==> src/rtl/frame_writer.sv <==
// rtl/frame_writer.sv - double-buffered frame writer: streams one frame into the back bank, swaps banks on vsync
module frame_writer #(
    parameter int ADDR_W      = 14,
    parameter int DATA_W      = 16,
    parameter int FRAME_WORDS = 16384
) (
    input  logic              clk,
    input  logic              rst,
    input  logic              in_valid,
    input  logic [DATA_W-1:0] in_data,
    input  logic              in_sof,
    output logic              in_ready,
    input  logic              port_busy,
    input  logic              frame_sync,
    output logic              mem_enable,
    output logic              mem_write_enable,
    output logic [ADDR_W:0]   mem_address,
    output logic [DATA_W-1:0] mem_data,
    output logic              display_bank,
    output logic              frame_done,
    output logic              sof_error
);

    typedef enum logic [1:0] {IDLE, WRITE, WAIT_SWAP} state_t;

    localparam logic [ADDR_W-1:0] LAST_WORD = ADDR_W'(FRAME_WORDS - 1);

    state_t              state_q, state_d;
    logic [ADDR_W-1:0]   wptr_q, wptr_d;
    logic                bank_q, bank_d;
    logic                wr_q, wr_d;
    logic [ADDR_W:0]     addr_q, addr_d;
    logic [DATA_W-1:0]   data_q, data_d;
    logic                done_q, done_d;
    logic                err_q, err_d;

    logic                accept;
    logic [ADDR_W-1:0]   wr_idx;

    assign in_ready = (state_q != WAIT_SWAP) && !port_busy;
    assign accept   = in_valid && in_ready;
    // A start-of-frame beat always lands on word 0, restarting any partial frame.
    assign wr_idx   = in_sof ? '0 : wptr_q;

    always_comb begin
        state_d = state_q;
        wptr_d  = wptr_q;
        bank_d  = bank_q;
        wr_d    = 1'b0;
        addr_d  = '0;
        data_d  = '0;
        done_d  = 1'b0;
        err_d   = 1'b0;
        case (state_q)
            IDLE, WRITE: begin
                // In IDLE, beats without sof are consumed and dropped.
                if (accept && (in_sof || state_q == WRITE)) begin
                    wr_d   = 1'b1;
                    addr_d = {~bank_q, wr_idx};
                    data_d = in_data;
                    err_d  = (state_q == WRITE) && in_sof;
                    if (wr_idx == LAST_WORD) begin
                        wptr_d  = '0;
                        done_d  = 1'b1;
                        state_d = WAIT_SWAP;
                    end else begin
                        wptr_d  = wr_idx + 1'b1;
                        state_d = WRITE;
                    end
                end
            end
            WAIT_SWAP: begin
                if (frame_sync) begin
                    bank_d  = ~bank_q;
                    state_d = IDLE;
                end
            end
            default: state_d = IDLE;
        endcase
    end

    always_ff @(posedge clk or negedge rst) begin
        if (!rst) begin
            state_q <= IDLE;
            wptr_q  <= '0;
            bank_q  <= 1'b0;
            wr_q    <= 1'b0;
            addr_q  <= '0;
            data_q  <= '0;
            done_q  <= 1'b0;
            err_q   <= 1'b0;
        end else begin
            state_q <= state_d;
            wptr_q  <= wptr_d;
            bank_q  <= bank_d;
            wr_q    <= wr_d;
            addr_q  <= addr_d;
            data_q  <= data_d;
            done_q  <= done_d;
            err_q   <= err_d;
        end
    end

    assign mem_enable       = wr_q;
    assign mem_write_enable = wr_q;
    assign mem_address      = addr_q;
    assign mem_data         = data_q;
    assign display_bank     = bank_q;
    assign frame_done       = done_q;
    assign sof_error        = err_q;

endmodule
==> config.mk <==
export PLATFORM = ihp-sg13g2
export DESIGN_NAME = frame_writer
export DESIGN_NICKNAME = d
export VERILOG_FILES = /design/src/rtl/frame_writer.sv
export SDC_FILE = /design/constraint.sdc
export NUM_CORES = 1
export LEC_CHECK = 0
export ABC_AREA = 1
export BUFFER_PORTS_ARGS = -buffer_cell sg13g2_buf_2
export CAP_MARGIN = 20
export CELL_PAD_IN_SITES_DETAIL_PLACEMENT = 0
export CELL_PAD_IN_SITES_GLOBAL_PLACEMENT = 2
export CORE_MARGIN = 24
export CORE_UTILIZATION = 34
export DETAILED_ROUTE_END_ITERATION = 8
export PLACE_DENSITY = 0.85
export SETUP_SLACK_MARGIN = 0.3
export SLEW_MARGIN = 20
export SYNTH_ARGS = -nofsm -noshare
export SYNTH_HDL_FRONTEND = slang
export SYNTH_SLANG_ARGS = --single-unit
==> constraint.sdc <==
create_clock -name clk -period 1.95 [get_ports clk]
set_clock_uncertainty 0.2 [all_clocks]
set_input_delay 0.39 -clock clk [delete_from_list [all_inputs] [get_ports clk]]
set_output_delay 0.39 -clock clk [all_outputs]
set_load 0.05 [all_outputs]
Word level (Yosys, flattened, before mapping). Index checks and enable logic that the tools add are counted.

Word-level logic and storage cells: 44. Bits of input ports: 22. Register bits: 51. Output and inout bits: 37.

Reductions and logical operators: 11. Bitwise operators: 1. Multiplexer cells: 17. Equal/unequal tests: 6. Add/sub/neg operators: 1.

Operators by type and width (number): 16-bit two-way mux (2); 15-bit two-way mux (2); 14-bit two-way mux (2); 14-bit by 1-bit adder with 14-bit output, second input constant (1); 14-bit == test, second input constant (1); 1-bit two-way mux (7); 2-bit two-way mux (3); 2-bit != test, second input constant (3); 2-bit AND reduction (3); 1-bit logical AND (4); 2-bit one-hot mux with 2 select lines (1); 2-bit by 1-bit == test with 1-bit output, second input constant (1); 2-bit == test, second input constant (1); 2-bit logical NOT (1); 2-bit OR reduction (1); 1-bit logical NOT (1); 1-bit logical OR (1); 1-bit NOT (1).

Depth between registers and ports, before layout. Gate-level depths: netlist of the first run.

Word-level depth: 6. Mapped depth: 11. Mapped depth without buffers: 11.

Worst setup path before layout of the first run. Ideal clock, no wire load.

Path type: in2reg. From: input port_busy. To: register wptr_q[3]. Stages on the path: 8. Setup slack: -19 ps. Setup time: 130 ps. Arrival: 1639 ps. Buffers on the path: 1. Required time: 1620 ps. Cells stage by stage: a21oi_1 -> nand2_1 -> nor2_1 -> inv_1 -> nor2_1 -> buf_1 -> nand3b_1 -> o21ai_1.

Longest elaborated chain between the ends: 5.

Ends and longest elaborated chain: from (decl) (RTL line 13) `input logic port_busy,`; 1-bit logical NOT (RTL line 40) `assign in_ready = (state_q != WAIT_SWAP) && !port_busy;`; 1-bit logical AND (RTL line 40); 1-bit logical AND (RTL line 41) `assign accept = in_valid && in_ready;`; 1-bit logical AND (RTL line 57) `if (accept && (in_sof || state_q == WRITE)) begin`; 2-bit AND reduction (no source line); to (signal assigned) (RTL line 94) `wptr_q <= wptr_d;`; to (decl) (RTL line 29) `logic [ADDR_W-1:0] wptr_q, wptr_d;`.

No other way between the ends. A chain may end at the register's enable or synchronous reset.

Worst setup path in the final report of the first run.
From: input in_sof. To: register state_q[1].

Longest elaborated chain between the ends: 5. Elaborated cells on any way between the ends: 9. Those cells by class: eq/ne (2); mux (4); reduce/logical (3).

Ends and longest elaborated chain: from (decl) (RTL line 11) `input logic in_sof,`; 14-bit two-way mux (RTL line 43) `assign wr_idx = in_sof ? '0 : wptr_q;`; 14-bit == test (RTL line 62) `if (wr_idx == LAST_WORD) begin`; 2-bit two-way mux (RTL line 62); 2-bit two-way mux (RTL line 57); 2-bit one-hot mux with 2 select lines (RTL line 54) `case (state_q)`; to (signal assigned) (RTL line 93) `state_q <= state_d;`; to (decl) (RTL line 28) `state_t state_q, state_d;`.

Parallel ways exist; a longest one is shown, timed or not. The select of a mux whose other input is x is not followed.

==> results.yml, run 1 <==
place:
  place_ws_ns: 0.06467
  io_buffers: 58
  gp_congestion: 0.5205
  hpwl_um: 5298
  place_area_sq_mm: 0.004342
synthesis:
  ys_types: 18
  synthMuxAreaShare: 0
  synth_xor_area_frac: 0.003955
  synth_cells: 193
  syn_nets: 215
  synth-simple-area-share: 0.1943
  synth.avg_cell_area_sq_um: 19.02
  synth_comb_area_leader: "simple AND/OR/NAND/NOR gates"
  yosysSeqAreaShare: 0.6807
  yosysWarnings: 1
  syn-cell-area_sq_mm: 0.003671
  synth.ff_latch_count: 51
  synth-compound-area-share: 0.06375
die:
  fp.dieH_um: 151.9
  dieArea_sq_mm: 0.02307
  start_util: 0.3602
  row_count: 26
  ios: 59
  core_sq_mm: 0.01019
  die_w_um: 151.9
  n_tap_cell: 0
clock_tree:
  cts_buffers: 9
  cts_buffer_depth: 2
  htreeDepth: 3
  clk_latency_ns: 0.24
  root_buffer: "buf_4"
  cts_tree: "built"
  clk_pin_slew_worst_paths_ns: 0.05
  cts.sinks: 51
  postCtsHoldBufs: 0
sta:
  tightest_slew_ns: 0.2213
  fin_setup_tns_ns: 0
  fin_crit_ns: 1.631
  period_share: 0.8366
  drv_fanout: 0
  fmax_ghz: 0.6130
  grt_setup_unrepaired: "true"
  hold_viol: 0
  setup_ws_ns: 0.3186
  setup_violations: 0
  max-slew-margin-rel: 0.9117
  drv_slew: 0
layout:
  nets: 302
  drive_gt1_frac: 0.2933
  finish.instance_area_sq_mm: 0.004576
  n_fill_cell: 629
  diodes: 0
  area_delta_synth_final_pct: 24.67
critical_path:
  required_ns: 1.86
  critPathTopFamily: "simple AND/OR/NAND/NOR gates"
  worstPathArrival_ns: 1.54
  crit_slowest_cell: "nor3_2"
  crit_chain: "buf_16 -> inv_16 -> nand3_1 -> nor3_2 -> nand3_1 -> nor3_2 -> nand3_1 -> nor3_2 -> nand2_2 -> nor2b_2 -> nand2_2 -> o21ai_1"
  cp-start-kind: "input port"
  cp_max_fo: 4
  criticalPathCategory: "input port to flip-flop"
  cp.buffers_inverters: 2
  slowest_delay_ns: 0.15
  crit_path_end_kind: "flip-flop"
status:
  status: "finished, final reports clean"
power_and_ir_drop:
  cellLeakagePower_nw: 368.8
  fin_total_pwr_mw: 2.023
  power_density_mw_per_mm2: 442.0
  peakVddDrop_uv: 2541
route:
  drt_iter0_drc: 52
  num_vias: 1448
  firstDrtPassIters: 4
  ant_nets: 0
  vias_per_cell: 5.117
  avgRoutedWirePerCell_um: 23.88
  drc: 0
  wirelength_um: 6758
global_routing:
  grt_pass1_wl_um: 10260
  grt_use_total: 0.04030
  grt_pass1_vias: 1503
  grt.overflow.total: 0
  grt_max_degree: 9
  antenna_found_initial: 0
hold_path:
  holdCritPathClass: "flip-flop to flip-flop"
flow_run:
  cap_violations: 0
[registers in the layout, indices dropped and copies added, names as in the netlist]
signal        flops
frame_done        1
mem_data         16
state_q           2
mem_address      15
mem_enable        1
wptr_q           14
display_bank      1
sof_error         1
[logic make-up after synthesis]
group | Yosys count
compound gates | 25
simple gates | 82
flops | 51
xor+xnor | 1
buf+inv | 34
[path summary, 6_finish.rpt]
check,start,end,cells after the start,slack (ns)
worst max-delay path,in_sof,state_q[1]$_DFFE_PN0P_,12,0.32
worst min-delay path,display_bank$_DFFE_PN0P_,mem_address[14]$_DFF_PN0_,1,0.09
worst max register to register,wptr_q[1]$_DFFE_PN0P_,state_q[1]$_DFFE_PN0P_,10,0.35
worst min register to register,display_bank$_DFFE_PN0P_,mem_address[14]$_DFF_PN0_,1,0.09
max in group asynchronous,rst,mem_address[9]$_DFF_PN0_,3,0.91
min in group asynchronous,rst,mem_address[0]$_DFF_PN0_,1,0.19
[area by class of cell]
| cell class | count | area (sq um) | share of cell area |
|---|---|---|---|
| inverter | 27 | 179.6 | 0.03925 |
| clock inverter | 5 | 27.22 | 0.005948 |
| timing repair buffer | 83 | 763.9 | 0.1669 |
| clock buffer | 9 | 130.6 | 0.02855 |
| multi-input combinational | 108 | 974.3 | 0.2129 |
| sequential | 51 | 2500 | 0.5464 |
[through the flow]
step / cells / utilization / hold WS, ns
finish: 283 / 0.4491 / 0.08693
global route: 283 / 0.4491 / 0.07706
CTS: 278 / 0.4416 / 0.09143
detailed placement: 264 / 0.4261 / 0.07379
global placement: 264 / 0.4261 / 0.07030
floorplan: 193 / - / 0.06990
[worst reg2reg max path: stages, from the launching register on]
cell and delay [ns]:
dfrbpq_2 0.21, nand3_1 0.11, nor3_2 0.12, nand3_1 0.14, nor3_2 0.14, nand3_1 0.14
nor3_2 0.15, nand2_2 0.09, nor2b_2 0.08, nand2_2 0.06, o21ai_1 0.04
[cell usage after synthesis (all sizes together)]
cell type | count | share of area
nor2 | 20 | 0.040
nand3 | 15 | 0.037
nor3 | 9 | 0.028
o21ai | 18 | 0.044
a21oi | 4 | 0.0099
nand3b | 2 | 0.0069
inv | 27 | 0.044
nand2 | 19 | 0.040
xnor2 | 1 | 0.0040
a22oi | 2 | 0.0059
dfrbpq | 51 | 0.68
a21o | 1 | 0.0035
nor2b | 17 | 0.043
buf | 7 | 0.014
[power by group]
group          total (mW)  switching (mW)  internal, mW
combinational       0.154          0.0990        0.0552
clock               0.405           0.226         0.178
sequential           1.46          0.0113          1.45
total                2.02           0.337          1.69
[placed cells by master, fill, tap and decap left out]
master and n:
buf_2 59, dfrbpq_1 50, inv_1 29, buf_1 22, nor2_1 18, o21ai_1 18
nand2_1 17, nor2b_1 16, nand3_1 15, buf_4 9, nor3_1 6, a21oi_1 3
nor3_2 3, nor2_2 2, inv_2 2, nand2_2 2, nand3b_1 2, a22oi_1 2
a21oi_2 1, inv_16 1, nor2b_2 1, a21o_1 1, xnor2_1 1, buf_16 1
buf_8 1, dfrbpq_2 1
[timing repair]
action,in CTS,in global routing
hold endpoints to repair,0,0
gates resized for setup,0,5
endpoints found under the setup margin,0,17
setup buffers,0,5
[metal layers]
metal   vias up  wire (um)  GRT usage  part of all wire
Metal3        6       2949    0.06353              0.44
Metal2      611       3788     0.1020              0.56
Metal4        0         20          0            0.0030
Metal5        -          0          0                 0
Metal1      831          -          -                 -
No activity file was read; power rests on OpenSTA's default activity.
==> run 2: changes to the inputs <==
ABC_AREA = 0   (was 1)
CORE_UTILIZATION = 35   (was 34)
PLACE_DENSITY = 0.86   (was 0.85)
clock period = 1.65 ns   (was 1.95 ns; I/O delays follow)
==> run 2 against run 1 <==
  * Via count up 6.8%
  * Sequential share of layout area decreased by 2.1 points
  * Design area up 4.3%
  * Total power rose by 24%
  * Sequential power rose by 23%
  * Synthesized cell count is 2.6% higher
  * Combinational power grew 52%
  * Routed wire length up 6.0%
  * Utilization down 0.43 points
  * Sequential cell count unchanged
  * Worst hold slack got worse by 0.046 ns
  * Critical endpoint is now wptr_q[9]$_DFFE_PN0P_
  * Highest routed layer unchanged
==> results.yml, run 2 <==
route:
  num_vias: 1546
  wirelength_um: 7165
  firstDrtPassIters: 4
  dr_wl_metal3_um: 3445
  wl_metal4_um: 113
  avgRoutedWirePerCell_um: 24.45
  metal2_length_um: 3605
  drc: 0
  vias_per_cell: 5.276
  ant_nets: 0
  drt_iter0_drc: 112
global_routing:
  grt.overflow.total: 0
  grt_pass1_wl_um: 11120
  grt_pass1_vias: 1663
  grt_max_degree: 9
  antenna_found_initial: 0
  grt_use_total: 0.04272
power_and_ir_drop:
  cellLeakagePower_nw: 391.4
  peakVddDrop_uv: 6456
  power_density_mw_per_mm2: 524.5
clock_tree:
  cts.sinks: 51
  clk_pin_slew_worst_paths_ns: 0.05
  htreeDepth: 3
  postCtsHoldBufs: 0
  root_buffer: "buf_4"
  clk_latency_ns: 0.23
  cts_buffer_depth: 2
  cts_buffers: 9
  cts_tree: "built"
critical_path:
  crit_start: "wptr_q[5]$_DFFE_PN0P_"
  required_ns: 1.57
  criticalPathCategory: "flip-flop to flip-flop"
  crit_slowest_cell: "or3_2"
  endpoint: "wptr_q[9]$_DFFE_PN0P_"
  cp_num_cells: 5
  rr_endpoint: "wptr_q[9]$_DFFE_PN0P_"
  crit_path_end_kind: "flip-flop"
  slowest_delay_ns: 0.24
  critPathTopFamily: "simple AND/OR/NAND/NOR gates"
  r2r_slack_ns: 0.37
  cp_max_fo: 5
  r2r-start: "wptr_q[5]$_DFFE_PN0P_"
  worstPathArrival_ns: 1.20
  cp.buffers_inverters: 1
  rr_worst_depth: 5
  cp-start-kind: "flip-flop"
  crit_chain: "nand4_1 -> or3_2 -> buf_1 -> or4_1 -> nand3_1"
layout:
  drive_gt1_frac: 0.2867
  n_fill_cell: 674
  fin_cells: 293
  seq_area_sq_mm: 0.002508
  multiInputGateArea_sq_mm: 0.001276
  nets: 312
  area_delta_synth_final_pct: 22.33
  layout_common_cells: "60 x buf_2, 46 x dfrbpq_1, 36 x and2_1, 29 x buf_1, 14 x nand2_1"
  mostFrequentLayoutCell: "buf_2"
  largest_reg_flops: 16
  diodes: 0
die:
  dieArea_sq_mm: 0.02358
  ios: 59
  row_count: 27
  n_tap_cell: 0
  core_sq_mm: 0.01073
  die_w_um: 153.6
  start_util: 0.3636
  fp.dieH_um: 153.6
synthesis:
  yosysSeqAreaShare: 0.6405
  synth.avg_cell_area_sq_um: 19.70
  yosys.area.top_type: "dfrbpq_1"
  yosysWarnings: 1
  synth.ff_latch_count: 51
  yosysTopAreaCellShare: 0.6405
  synthTopCellsByCount: "51 x dfrbpq_1, 36 x and2_1, 14 x nand2_1"
  synth.area.top_cells: "dfrbpq_1 64%, and2_1 8.4%, nand2_1 2.6%"
  ys_types: 29
  synth_cells: 198
  syn-cell-area_sq_mm: 0.003901
  syn_nets: 220
  ys.flop_type: "dfrbpq_1"
  yosysMostFrequentCell: "dfrbpq_1"
sta:
  period_share: 0.7782
  hold_viol: 0
  drv_slew: 0
  fin_setup_tns_ns: 0
  grt_setup_unrepaired: "true"
  setup_violations: 0
  drv_fanout: 0
  fin_crit_ns: 1.284
  max-slew-margin-rel: 0.9125
  fmax_ghz: 0.7788
  tightest_slew_ns: 0.2194
place:
  hpwl_um: 5529
  gp_congestion: 0.5231
  io_buffers: 58
  dp.cells: 273
hold_path:
  holdCritPathClass: "input port to flip-flop"
status:
  status: "finished, final reports clean"
flow_run:
  cap_violations: 0
[run 2: through the flow]
step	setup WS, ns	cell area [sq um]	utilization	power (mW)	hold slack [ns]
floorplan	0.3554	3901	-	1.962	0.07338
global placement	0.1261	4534	0.4226	2.045	0.06641
detailed placement	0.1275	4534	0.4226	2.047	0.06777
CTS	0.3215	4721	0.4400	2.519	0.02755
global route	0.2975	4772	0.4448	2.603	0.01701
finish	0.3660	4772	0.4448	2.503	0.04086
[run 2: metal layers]
layer / track usage / share of wire
Metal2: 0.1017 / 0.50
Metal5: 0 / 0
Metal3: 0.07232 / 0.48
Metal4: 0 / 0.016
[run 2: worst min-delay path by stage]
| stage | depth (start not counted) | startpoint | slack [ns] | end |
|---|---|---|---|---|
| after detailed placement | 1 | display_bank$_DFFE_PN0P_ | 0.07 | mem_address[14]$_DFF_PN0_ |
| after global routing | 2 | in_data[8] | 0.02 | mem_data[8]$_DFF_PN0_ |
| final | 2 | in_data[9] | 0.04 | mem_data[9]$_DFF_PN0_ |
| after global placement | 1 | display_bank$_DFFE_PN0P_ | 0.07 | mem_address[14]$_DFF_PN0_ |
| after floorplan | 1 | wptr_q[8]$_DFFE_PN0P_ | 0.07 | mem_address[8]$_DFF_PN0_ |
| after CTS | 2 | in_data[9] | 0.03 | mem_data[9]$_DFF_PN0_ |
[run 2: power by group]
part	total (mW)	switching [mW]	internal (mW)
logic	0.234	0.145	0.0891
registers	1.80	0.0381	1.76
clock network	0.474	0.263	0.210
[run 2: area by class of cell]
cell class / count / area share
Multi-Input combinational cell: 132 / 0.2673
Sequential cell: 51 / 0.5255
Clock buffer: 9 / 0.02738
Clock inverter: 5 / 0.005703
Inverter: 4 / 0.004943
Timing Repair Buffer: 92 / 0.1692
[run 2: repair_timing]
action | in CTS | in global routing
gates resized for setup | 3 | 7
setup buffers | 2 | 4
setup endpoints to repair | 2 | 17
pin swaps | 1 | 2
hold endpoints to repair | 0 | 0
[run 2: kinds of logic (layout without fill, tap and decap cells)]
logic type | after synthesis | in the layout | synth area share
xor+xnor | 1 | 1 | 0.003721
buf+inv | 15 | 110 | 0.03581
simple gates | 110 | 110 | 0.2656
mux | 1 | 1 | 0.004651
compound gates | 20 | 20 | 0.04976
flops | 51 | 51 | 0.6405
